File: config.mk
export PLATFORM = asap7
export DESIGN_NAME = pipe_stage_skid
export DESIGN_NICKNAME = d
export VERILOG_FILES = /design/src/rtl/cpu_pipe_pkg.sv /design/src/rtl/pipe_payload_reg.sv /design/src/rtl/pipe_stage_skid.sv
export SDC_FILE = /design/constraint.sdc
export NUM_CORES = 1
export LEC_CHECK = 0
export ABC_AREA = 1
export CAP_MARGIN = 20
export CORE_UTILIZATION = 35
export CORNER = BC
export DETAILED_ROUTE_END_ITERATION = 12
export DONT_BUFFER_PORTS = 1
export SYNTH_ARGS = -nofsm -noshare
export SYNTH_HDL_FRONTEND = slang
export SYNTH_SLANG_ARGS = --single-unit
File: constraint.sdc
# times in ps, capacitances in fF
create_clock -name CLK -period 760 [get_ports CLK]
set_clock_uncertainty 5 [all_clocks]
set_input_delay 76 -clock CLK [delete_from_list [all_inputs] [get_ports CLK]]
set_output_delay 76 -clock CLK [all_outputs]
set_load 2 [all_outputs]
File: src/rtl/cpu_pipe_pkg.sv
// Shared definitions for the CPU inter-stage pipeline registers.
package cpu_pipe_pkg;

  typedef enum logic [1:0] {
    EMPTY = 2'd0,
    ONE   = 2'd1,
    TWO   = 2'd2
  } stage_state_e;

  localparam logic [31:0] CPU_PC_RESET = 32'h0000_3000;
  localparam logic [31:0] CPU_NOP      = 32'h0000_0000;

endpackage

File: src/rtl/pipe_payload_reg.sv
// Payload register with load enable and synchronous clear to a constant.
module pipe_payload_reg #(
  parameter int             W       = 96,
  parameter logic [W-1:0]   CLR_VAL = '0
) (
  input  logic         clk_i,
  input  logic         rst_i,
  input  logic         load_i,
  input  logic         clear_i,
  input  logic [W-1:0] d_i,
  output logic [W-1:0] q_o
);

  logic [W-1:0] payload_q;

  // NOTE: payload is reset as well as the state, because the outputs must
  // show the clear constant (NOP / reset PC / zero data) while empty.
  always_ff @(posedge clk_i or posedge rst_i) begin
    if (rst_i) begin
      payload_q <= CLR_VAL;
    end else if (clear_i) begin
      payload_q <= CLR_VAL;
    end else if (load_i) begin
      payload_q <= d_i;
    end
  end

  assign q_o = payload_q;

endmodule

File: src/rtl/pipe_stage_skid.sv
// Valid/ready pipeline stage register with a 2-entry skid buffer, so in_ready
// comes from the state register only; supports synchronous flush.
module pipe_stage_skid
  import cpu_pipe_pkg::*;
#(
  parameter int          DATA_W    = 32,
  parameter int          LANES     = 2,
  parameter logic [31:0] PC_RESET  = CPU_PC_RESET,
  parameter logic [31:0] NOP_INSTR = CPU_NOP
) (
  input  logic                    CLK,
  input  logic                    Reset,
  input  logic                    flush,
  input  logic                    in_valid,
  output logic                    in_ready,
  input  logic [31:0]             in_instr,
  input  logic [31:0]             in_pc,
  input  logic [LANES*DATA_W-1:0] in_data,
  output logic                    out_valid,
  input  logic                    out_ready,
  output logic [31:0]             out_instr,
  output logic [31:0]             out_pc,
  output logic [LANES*DATA_W-1:0] out_data,
  output logic [1:0]              occupancy
);

  localparam int DW = LANES * DATA_W;
  localparam int PW = 64 + DW;
  localparam logic [PW-1:0] CLR_PAYLOAD = {NOP_INSTR, PC_RESET, {DW{1'b0}}};

  stage_state_e  state_q, state_d;
  logic          in_fire, out_fire;
  logic          main_load, skid_load;
  logic [PW-1:0] in_payload, main_d, main_q, skid_q;

  assign in_ready  = (state_q != TWO);
  assign out_valid = (state_q != EMPTY);
  assign occupancy = {state_q == TWO, state_q == ONE};

  assign in_fire  = in_valid & in_ready;
  assign out_fire = out_valid & out_ready;

  assign in_payload = {in_instr, in_pc, in_data};
  // In TWO the main register can only refill from the skid entry.
  assign main_d     = (state_q == TWO) ? skid_q : in_payload;

  // NOTE: every signal gets a default before the case so no latch is inferred.
  always_comb begin
    state_d   = state_q;
    main_load = 1'b0;
    skid_load = 1'b0;
    case (state_q)
      EMPTY: begin
        if (in_fire) begin
          main_load = 1'b1;
          state_d   = ONE;
        end
      end
      ONE: begin
        if (in_fire && out_fire) begin
          main_load = 1'b1;
        end else if (in_fire) begin
          skid_load = 1'b1;
          state_d   = TWO;
        end else if (out_fire) begin
          state_d = EMPTY;
        end
      end
      TWO: begin
        if (out_fire) begin
          main_load = 1'b1;
          state_d   = ONE;
        end
      end
      default: state_d = EMPTY;
    endcase
    if (flush) begin
      state_d = EMPTY;
    end
  end

  // NOTE: sequential state uses non-blocking assignments only.
  always_ff @(posedge CLK or posedge Reset) begin
    if (Reset) begin
      state_q <= EMPTY;
    end else begin
      state_q <= state_d;
    end
  end

  pipe_payload_reg #(
    .W       (PW),
    .CLR_VAL (CLR_PAYLOAD)
  ) u_main (
    .clk_i   (CLK),
    .rst_i   (Reset),
    .load_i  (main_load),
    .clear_i (flush),
    .d_i     (main_d),
    .q_o     (main_q)
  );

  pipe_payload_reg #(
    .W       (PW),
    .CLR_VAL (CLR_PAYLOAD)
  ) u_skid (
    .clk_i   (CLK),
    .rst_i   (Reset),
    .load_i  (skid_load),
    .clear_i (flush),
    .d_i     (in_payload),
    .q_o     (skid_q)
  );

  assign out_instr = out_valid ? main_q[PW-1 -: 32] : NOP_INSTR;
  assign out_pc    = main_q[DW +: 32];
  assign out_data  = main_q[DW-1:0];

endmodule

==> impl_metrics.csv, run 1 <==
group,metric,value,unit
critical_path,worst_ep_arrival_time,326,ps
timing,slew_viol_final,0,
clock_network,cts_tree,"done",
logic_synthesis,ys_seq_area_share,44.81,%
power_and_ir_drop,pwr-share-seq,39.0,%
floorplanning,dieArea,727.5,µm²
logic_synthesis,netlist_area,218.3,µm²
global_routing,grt_pass1_vias,12280,
logic_synthesis,synth_cell_types,24,
logic_synthesis,synthArstFlopShare,100.0,%
power_and_ir_drop,power,0.9990,mW
finish,num_antenna_cells,0,
global_routing,m3_usage,14.26,%
route,viasPerCell,6.830,
floorplanning,ios,265,
timing,final-setup-viol-count,0,
critical_path,r2r-start,"state_q[1]$_DFFE_PP0P_",
critical_path,crit_end,"occupancy[1]",
timing,fmax,2.457,GHz
critical_path,path_max_fanout,44,
critical_path,critPathCaptureType,"output port",
placed_design,portBuffers,0,
power_and_ir_drop,p_leak,98.91,nW
global_routing,use_m4,3.563,%
critical_path,crit_type,"reg -> out",
power_and_ir_drop,power_frac_comb,20.9,%
global_routing,m2_usage,17.51,%
placed_design,dp_hpwl,3005,µm
timing,rsz0062_at_grt,"no",
clock_network,cts_buffers,16,
route,drt_iter0_drc,291,
critical_path,critPathLaunchType,"flip-flop",
floorplanning,core_area,618.4,µm²
clock_network,clock_latency,65,ps
hold_path,hold_class,"in -> reg",
clock_network,cts_resized,0,
timing,fin_tns_setup,0,ps
floorplanning,fp.dieW,26.97,µm
clock_network,cts.root.buffer_cell,"BUFx8",
global_routing,grt_max_degree,194,
logic_synthesis,ys.flop_type,"DFFASRHQNx1",
clock_network,clk_path_buf_depth,3,
critical_path,reg2regPathDepth,6,
finish,drive_above_1_share,8.600,%
global_routing,grtUsageTotal,7.642,%
power_and_ir_drop,power_density,4343,nW/µm²
floorplanning,die_height,26.97,µm
logic_synthesis,postSynthCellCount,1668,
global_routing,grt_pass1_wl,7191,µm
floorplanning,initial_core_util,35.30,%
timing,tightestPinTransition,304.7,ps
critical_path,r2r_slack,385,ps
outcome,status,"finished, final reports clean",
power_and_ir_drop,swShare,34.40,%
route,vias,13650,
finish,syn_to_final_growth,5.384,%
timing,fin_crit_sh,53.54,%
route,detail_route.wl_per_cell,2.361,µm
finish,num-fill-cells,2930,
power_and_ir_drop,clkPwrFrac,40.1,%
timing,relSlewSlack,4.768,%
route,antenna_left,0,
timing,hold_viol,0,
power_and_ir_drop,ir_drop,1862,µV
route,drt-total-wl,4717,µm
global_routing,grt_remaining_overflow,0,
clock_network,path_clk_slew,16,ps
route,firstDrtPassIters,4,
placed_design,place_congestion,0.5459,
critical_path,worstPathRequired,679,ps
clock_network,h-tree-depth,1,
logic_synthesis,synth-seq-cells,258,
logic_synthesis,synth_area_per_cell,0.1309,µm²
global_routing,gr-max-usage-layer,"M2",
finish,fin_nets,1941,
logic_synthesis,ys.warnings.count,1,
route,drcViolationCount,0,
timing,period_needed,406.9,ps
critical_path,r2r-end,"u_skid.q_o[90]$_DFFE_PP0P_",
power_and_ir_drop,internal_power,0.6552,mW
clock_network,clock_sinks,258,
critical_path,crit_start,"state_q[0]$_DFFE_PP0P_",
power_and_ir_drop,switching_power,0.3436,mW
floorplanning,rows,92,
job,drv_cap,0,
-- synthesized netlist by cell type, types with 2 or more instances --
cell type	count	area share, %
DFFASRHQNx1	258	45
NAND3x1	2	0.15
AO22x1	62	3.7
INVx1	320	6.4
NOR2x1	42	1.7
BUFx4f	13	0.69
NAND2x1	331	13
OAI21x1	132	7.1
OA21x2	3	0.14
BUFx3	20	0.80
BUFx12f	6	0.72
NAND2x2	52	3.5
BUFx2	163	5.4
AOI21x1	67	3.6
AO21x1	186	7.5
BUFx6f	2	0.13
AOI22x1	2	0.13
-- cell type report --
type / count / area, µm² / share of cell area [%]
inverters: 322 / 14.19 / 6.168
flip-flops and latches: 258 / 97.80 / 42.52
repair buffers: 69 / 6.065 / 2.637
clock buffers: 23 / 5.876 / 2.555
multi-input cells: 883 / 89.36 / 38.85
tie cells: 258 / 11.28 / 4.906
well taps: 184 / 5.365 / 2.333
clock inverters: 1 / 0.07290 / 0.03169
-- cell families after synthesis --
family                    share of synthesized area [%]
buffers and inverters                             14.28
AOI/OAI and AO/OA                                 22.09
and+or+nand+nor                                   18.72
DFF                                               44.81
xor gates and xnor gates                        0.07348
other                                           0.02004
-- metrics by stage --
stage               util, %  worst slack, ps  hold WS, ps  area [µm²]  cells
CTS                   37.03            344.6     0.003025       229.0   1984
floorplan                 -            9.018        35.55       229.5   1925
global placement      35.53            410.3        36.61       219.7   1920
detailed placement    35.62            417.6        36.98       220.3   1922
finish                37.20            353.1        2.402       230.0   1998
global route          37.20            332.1      0.06378       230.0   1998
-- cells in the final DEF, fill, tap and decap left out --
cell and instances:
AND2x2 1, AO21x1 186, AO22x1 62, AOI21x1 67
AOI22x1 2, BUFx12 3, BUFx16f 15, BUFx2 55
BUFx3 8, BUFx6f 7, BUFx8 4, DFFASRHQNx1 258
INVx1 319, INVx3 3, INVx4 1, NAND2x1 330
NAND2x2 53, NAND3x1 2, NOR2x1 41, NOR2x2 2
OA21x2 3, OAI21x1 132, OR4x1 1, TIEHIx1 258
XOR2x2 1
-- power groups by stage --
stage | sequential, mW | combinational, mW | clock (mW)
2_1_floorplan | 0.398 | 0.213 | 0
3_3_place_gp | 0.397 | 0.199 | 0
3_5_place_dp | 0.397 | 0.201 | 0
4_1_cts | 0.390 | 0.206 | 0.406
5_1_grt | 0.391 | 0.221 | 0.421
6_report | 0.389 | 0.209 | 0.400
-- sequential cells by signal, indices dropped and copies added (netlist names) --
register    count
u_main.q_o    128
u_skid.q_o    128
state_q         2
-- critical path: stages, from the launching register on --
cell and delay (ps):
DFFASRHQNx1 66, INVx1 23, NOR2x2 66, BUFx3 75
-- routing by layer --
metal  up-vias  wire [µm]
M7           -          0
M6           0          0
M5           0        254
M4         184        563
M3         762       2117
M2        7678       1782
M1        5023          -
-- worst min path at each step --
stage	from	endpoint	slack [ps]	cells past startpoint
final	in_instr[12]	u_skid.q_o[108]$_DFFE_PP0P_	2	2
after global routing	in_data[14]	u_skid.q_o[14]$_DFFE_PP0P_	0.06	2
after CTS	in_pc[14]	u_skid.q_o[78]$_DFFE_PP0P_	0.003	1
after detailed placement	u_skid.q_o[76]$_DFFE_PP1P_	u_skid.q_o[76]$_DFFE_PP1P_	37	1
after global placement	u_skid.q_o[77]$_DFFE_PP1P_	u_skid.q_o[77]$_DFFE_PP1P_	37	1
after floorplan	u_skid.q_o[76]$_DFFE_PP1P_	u_skid.q_o[76]$_DFFE_PP1P_	36	1
-- what timing repair did --
| item | CTS | global route |
|---|---|---|
| hold buffers | 38 | 14 |
| setup buffers | 0 | 0 |
| hold endpoints to repair | 38 | 16 |
Power figures use the tool's default switching activity.
==> run 2, diff against run 1 <==
--- a/config.mk
+++ b/config.mk
@@ -5,7 +5,7 @@
 export SDC_FILE = /design/constraint.sdc
 export NUM_CORES = 1
 export LEC_CHECK = 0
-export ABC_AREA = 1
+export ABC_AREA = 0
 export CAP_MARGIN = 20
 export CORE_UTILIZATION = 35
 export CORNER = BC
==> constraint.sdc (replaced) <==
# times in ps, capacitances in fF
create_clock -name CLK -period 405 [get_ports CLK]
set_clock_uncertainty 5 [all_clocks]
set_input_delay 40.5 -clock CLK [delete_from_list [all_inputs] [get_ports CLK]]
set_output_delay 40.5 -clock CLK [all_outputs]
set_load 2 [all_outputs]
==> run 2 against run 1 <==
Die area decreased by 5.4%. Synthesized cell count decreased by 9.1%. Core utilization increased by 4.0 points. Power increased by 95%. Combinational power increased by 110%. The flow now finishes with violations (slew limit). Wire length increased by 9.7%.
==> impl_metrics.csv, run 2 <==
group,metric,value,unit
timing,timing.hold.ws,3.001,ps
route,drcViolationCount,0,
floorplanning,initial_core_util,35.37,%
critical_path,critPathCaptureType,"output port",
clock_network,clock_latency,67,ps
floorplanning,die_height,26.24,µm
logic_synthesis,yosys.area_share.adder,0,%
timing,final-setup-viol-count,0,
floorplanning,fp.dieW,26.24,µm
logic_synthesis,synth.most_common_cell,"INVx1",
critical_path,critPathLaunchType,"flip-flop",
logic_synthesis,synthArstFlopShare,100.0,%
timing,tightestPinTransition,329.3,ps
clock_network,cts.root.buffer_cell,"BUFx8",
placed_design,place_area,206.3,µm²
timing,fin_tns_setup,0,ps
global_routing,grt_pass1_wl,7902,µm
route,antenna_left,0,
logic_synthesis,synth_top_area_share,47.57,%
critical_path,r2r-start,"state_q[1]$_DFFE_PP0P_",
clock_network,clock_sinks,258,
hold_path,worstHoldStart,"in_instr[21]",
power_and_ir_drop,power_frac_comb,23.1,%
placed_design,dp_hpwl,3107,µm
logic_synthesis,netlist_top_cells_count,"INVx1, DFFASRHQNx1, BUFx2, OA211x2, AND3x1",
floorplanning,rows,89,
logic_synthesis,synth-compound-area-share,27.05,%
clock_network,cts_resized,0,
global_routing,grt_remaining_overflow,0,
floorplanning,core_area,581.3,µm²
route,vias,15890,
clock_network,cts_tree,"done",
placed_design,place_congestion,0.5446,
power_and_ir_drop,switching_power,0.6419,mW
timing,fin_crit_sh,85.29,%
critical_path,crit_start,"state_q[0]$_DFFE_PP0P_",
power_and_ir_drop,power,1.950,mW
logic_synthesis,ys.warnings.count,1,
logic_synthesis,yosysTopAreaCell,"DFFASRHQNx1",
finish,fin_area,239.8,µm²
clock_network,h-tree-depth,1,
hold_path,hold_class,"in -> reg",
timing,hold_viol,0,
finish,num_antenna_cells,0,
timing,period_needed,345.4,ps
logic_synthesis,ys_top_cells_by_area,"DFFASRHQNx1, OA211x2, BUFx2",
critical_path,crit_type,"reg -> out",
outcome,status,"finished with violations",
route,drt_iter0_drc,412,
timing,fmax,2.895,GHz
job,drv_cap,0,
timing,relSlewSlack,-2.915,%
clock_network,cts_setup_buffers,0,
critical_path,worst_ep_arrival_time,300,ps
power_and_ir_drop,ir_drop,3327,µV
clock_network,cts_buffers,16,
logic_synthesis,ys_seq_area_share,47.57,%
floorplanning,ios,265,
placed_design,portBuffers,0,
power_and_ir_drop,clkPwrFrac,39.6,%
clock_network,cts_hold_buf,355,
logic_synthesis,synth_area_per_cell,0.1355,µm²
critical_path,worstPathRequired,360,ps
timing,slew_viol_final,24,
critical_path,path_max_fanout,62,
finish,final_common_cell,"BUFx2",
global_routing,grtUsageTotal,8.725,%
logic_synthesis,netlist_area,205.6,µm²
route,viasPerCell,7.422,
power_and_ir_drop,power_density,8132,nW/µm²
route,drt-total-wl,5174,µm
route,detail_route.wl_per_cell,2.417,µm
clock_network,path_clk_slew,15,ps
finish,drive_above_1_share,42.59,%
logic_synthesis,synth_xor_area_share,0,%
outcome,violations,"slew limit",
finish,fin_nets,2086,
timing,rsz0062_at_grt,"no",
power_and_ir_drop,swShare,32.92,%
route,firstDrtPassIters,4,
power_and_ir_drop,pwr-share-seq,37.3,%
logic_synthesis,ys.flop_type,"DFFASRHQNx1",
global_routing,grt_pass1_vias,14450,
logic_synthesis,synth-simple-area-share,10.44,%
finish,syn_to_final_growth,16.62,%
finish,fin_util,41.24,%
logic_synthesis,synth-seq-cells,258,
clock_network,clk_path_buf_depth,3,
power_and_ir_drop,p_leak,112.4,nW
logic_synthesis,postSynthCellCount,1517,
power_and_ir_drop,internal_power,1.308,mW
finish,most-common-layout-cells,"BUFx2, INVx1, DFFASRHQNx1, TIEHIx1, OA211x2",
floorplanning,dieArea,688.3,µm²
global_routing,grt_max_degree,126,
logic_synthesis,synth_cell_types,23,
logic_synthesis,synth_comb_area_leader,"compound AO/OA/AOI/OAI gates",
run 2: cell count changes in the layout (fill, tap and decap cells not counted), sizes merged, moves of 62 or more:
cell / change
AND3: +126
BUF: +330
AO32: +62
OA21: +119
AO22: -62
OA211: +192
NAND2: -312
AOI21: -65
OAI21: -130
run 2: layer usage:
layer / vias to the layer above / GRT usage [%] / wire [µm]
M7: - / 0 / 1
M6: 2 / 0 / 0
M5: 2 / 1.975 / 183
M4: 181 / 2.336 / 611
M3: 1242 / 17.60 / 2449
M2: 8826 / 20.74 / 1928
M1: 5638 / - / -
run 2: layout make-up:
type | count | area [µm²]
fillers | 2851 | 341.6
flip-flops and latches | 258 | 97.80
multi-input cells | 758 | 77.08
repair buffers | 399 | 30.22
inverters | 262 | 11.61
tie cells | 258 | 11.28
clock buffers | 23 | 5.919
well taps | 178 | 5.190
clock inverters | 5 | 0.6561
run 2: final timing paths:
| path | to | slack, ps | cells past startpoint |
|---|---|---|---|
| worst max-delay path | out_instr[30] | 60 | 3 |
| worst min-delay path | u_skid.q_o[117]$_DFFE_PP0P_ | 3 | 3 |
| worst max register to register | u_skid.q_o[53]$_DFFE_PP0P_ | 113 | 6 |
| worst min register to register | u_main.q_o[100]$_DFFE_PP0P_ | 46 | 2 |
| max in group asynchronous | u_skid.q_o[121]$_DFFE_PP0P_ | 251 | 4 |
| min in group asynchronous | u_skid.q_o[45]$_DFFE_PP0P_ | 6 | 3 |
run 2: logic make-up (layout without fill, tap and decap cells):
group,Yosys count,after routing
other cells,1,258
compound gates,513,513
flops,258,258
simple gates,245,245
buf+inv,500,689
run 2: metrics by stage:
step	instances	worst slack (ps)
after floorplan	1774	20.59
after global routing	2141	46.03
final	2141	59.57
after detailed placement	1744	122.6
after CTS	2127	58.94
after global placement	1744	128.0
run 2: power groups by stage:
stage	Clock, mW	Sequential (mW)	Combinational [mW]
floorplan	0	0.740	0.382
global placement	0	0.743	0.366
detailed placement	0	0.742	0.368
CTS	0.784	0.728	0.444
global route	0.809	0.730	0.472
finish	0.773	0.727	0.449
run 2: critical path, cell delays in order (launching register included):
cell and delay, ps:
DFFASRHQNx1 59, BUFx6f 36, AND2x2 69, NOR2x1 30
==> run 3, diff against run 2 <==
--- a/config.mk
+++ b/config.mk
@@ -7,10 +7,13 @@
 export LEC_CHECK = 0
 export ABC_AREA = 0
 export CAP_MARGIN = 20
+export CELL_PAD_IN_SITES_DETAIL_PLACEMENT = 2
+export CELL_PAD_IN_SITES_GLOBAL_PLACEMENT = 2
 export CORE_UTILIZATION = 35
 export CORNER = BC
 export DETAILED_ROUTE_END_ITERATION = 12
 export DONT_BUFFER_PORTS = 1
+export PLACE_DENSITY_LB_ADDON = 0.1
 export SYNTH_ARGS = -nofsm -noshare
 export SYNTH_HDL_FRONTEND = slang
 export SYNTH_SLANG_ARGS = --single-unit
==> run 3 against run 2 <==
The run now ends clean. Clock power increased by 6.0%. Cell count rose by 0.28%. Die area did not move. Sequential cell count did not move. Via count grew 0.18%. First-iteration DRC count rose by 6.6%. Register-to-register slack worse by 53 ps. Critical path depth did not move. Highest routed layer is now M5.
==> impl_metrics.csv, run 3 (synthesis results as in run 2) <==
group,metric,value,unit
outcome,status,"finished, final reports clean",
timing,fmax,2.831,GHz
route,vias,15920,
clock_network,cts_tree,"done",
hold_path,hold_class,"in -> reg",
clock_network,cts_buffers,17,
power_and_ir_drop,internal_power,1.357,mW
timing,rsz0062_at_grt,"no",
global_routing,grt_pass1_wl,8781,µm
critical_path,path_cells,"BUFx6f, AND2x2, INVx1",
timing,final-setup-viol-count,0,
global_routing,grt_max_degree,129,
critical_path,path_delay_family,"simple AND/OR/NAND/NOR gates",
critical_path,worst_ep_arrival_time,308,ps
clock_network,cts.root.buffer_cell,"BUFx8",
floorplanning,die_height,26.24,µm
timing,hold_viol,0,
route,drcViolationCount,0,
placed_design,place_congestion,0.5335,
timing,period_needed,353.3,ps
route,viasPerCell,7.415,
clock_network,cts_resized,0,
timing,tightestPinTransition,237.1,ps
finish,drive_above_1_share,42.76,%
power_and_ir_drop,power_density,8327,nW/µm²
clock_network,clock_sinks,258,
finish,most-common-layout-cells,"BUFx2, INVx1, DFFASRHQNx1, TIEHIx1, OA211x2",
finish,final_common_cell,"BUFx2",
job,drv_cap,0,
critical_path,r2r-start,"state_q[0]$_DFFE_PP0P_",
power_and_ir_drop,power_frac_comb,22.8,%
finish,fin_nets,2093,
global_routing,grt_remaining_overflow,0,
finish,num_antenna_cells,0,
route,detail_route.wl_per_cell,2.735,µm
global_routing,grt_pass1_vias,15400,
hold_path,worstHoldStart,"in_instr[17]",
clock_network,path_clk_slew,14,ps
route,drt_iter0_drc,439,
floorplanning,fp.dieW,26.24,µm
power_and_ir_drop,p_leak,112.8,nW
finish,syn_to_final_growth,17.06,%
critical_path,reg2regPathDepth,6,
clock_network,h-tree-depth,1,
floorplanning,ios,265,
critical_path,r2r-end,"u_skid.q_o[22]$_DFFE_PP0P_",
route,firstDrtPassIters,4,
critical_path,crit_type,"reg -> out",
floorplanning,core_area,581.3,µm²
hold_path,worst_hold_path.endpoint,"u_skid.q_o[113]$_DFFE_PP0P_",
timing,fin_tns_setup,0,ps
timing,timing.hold.ws,4.266,ps
critical_path,critPathLaunchType,"flip-flop",
global_routing,grtUsageTotal,9.875,%
floorplanning,initial_core_util,35.37,%
critical_path,r2r_slack,60,ps
critical_path,max_stage_delay,82,ps
timing,slew_viol_final,0,
power_and_ir_drop,switching_power,0.6467,mW
critical_path,cp.buffers_inverters,2,
critical_path,path_max_fanout,128,
placed_design,portBuffers,0,
placed_design,dp_hpwl,3266,µm
power_and_ir_drop,power,2.004,mW
clock_network,clock_latency,65,ps
timing,relSlewSlack,25.91,%
hold_path,holdPathStages,3,
power_and_ir_drop,pwr-share-seq,36.3,%
floorplanning,dieArea,688.3,µm²
critical_path,worstPathRequired,360,ps
critical_path,critPathCaptureType,"output port",
clock_network,clk_path_buf_depth,3,
route,antenna_left,0,
route,drt-total-wl,5872,µm
critical_path,crit_cells,3,
timing,fin_crit_sh,87.23,%
floorplanning,rows,89,
power_and_ir_drop,clkPwrFrac,40.9,%
power_and_ir_drop,swShare,32.27,%
power_and_ir_drop,ir_drop,2991,µV
critical_path,slowest_stage,"AND2x2",
## run 3: worst reg2reg max path, stage by stage, from the launching register on
cell and delay [ps]:
DFFASRHQNx1 51, BUFx6f 38, OR4x2 78, BUFx6f 31, BUFx6f 86, AO32x1 34
BUFx2 14
## run 3: area by class of cell
| type | instances | area [µm²] |
|---|---|---|
| Clock buffer | 27 | 6.736 |
| Clock inverter | 1 | 0.3208 |
| Fill cell | 3716 | 340.7 |
| Inverter | 262 | 11.61 |
| Multi-Input combinational cell | 758 | 77.08 |
| Sequential cell | 258 | 97.80 |
| Tap cell | 178 | 5.190 |
| Tie cell | 258 | 11.28 |
| Timing Repair Buffer | 405 | 30.65 |
## run 3: routing by layer
metal,wire [µm],track usage [%]
M2,2432,23.50
M5,161,1.952
M7,0,0
M4,423,2.291
M3,2855,20.38
M6,0,0
## run 3: metrics by stage
stage | setup slack, ps | cell area (µm²) | std cells | utilization (%)
4_1_cts | 47.89 | 238.4 | 2116 | 41.01
2_1_floorplan | 20.59 | 216.8 | 1774 | -
5_1_grt | 37.09 | 240.7 | 2147 | 41.40
3_5_place_dp | 109.0 | 205.6 | 1735 | 35.37
6_report | 51.71 | 240.7 | 2147 | 41.40
3_3_place_gp | 111.6 | 205.6 | 1735 | 35.37
## run 3: repair_timing
action / in CTS / in global routing
setup buffers: 0 / 0
hold buffers: 353 / 31
hold endpoints to repair: 342 / 31
## run 3: power by group through the flow
stage	Sequential (mW)	Combinational, mW	Clock, mW
after floorplan	0.740	0.382	0
after global placement	0.742	0.370	0
after detailed placement	0.742	0.372	0
after CTS	0.729	0.449	0.837
after global routing	0.730	0.481	0.862
final	0.728	0.456	0.819
## run 3: worst max path at each step
| stage | startpoint | to | slack, ps |
|---|---|---|---|
| 2_1_floorplan | Reset | u_main.q_o[76]$_DFFE_PP1P_ | 21 |
| 3_3_place_gp | state_q[1]$_DFFE_PP0P_ | u_main.q_o[84]$_DFFE_PP0P_ | 112 |
| 3_5_place_dp | state_q[1]$_DFFE_PP0P_ | u_main.q_o[84]$_DFFE_PP0P_ | 109 |
| 4_1_cts | state_q[1]$_DFFE_PP0P_ | out_valid | 48 |
| 5_1_grt | state_q[1]$_DFFE_PP0P_ | out_valid | 37 |
| 6_report | state_q[1]$_DFFE_PP0P_ | out_valid | 52 |
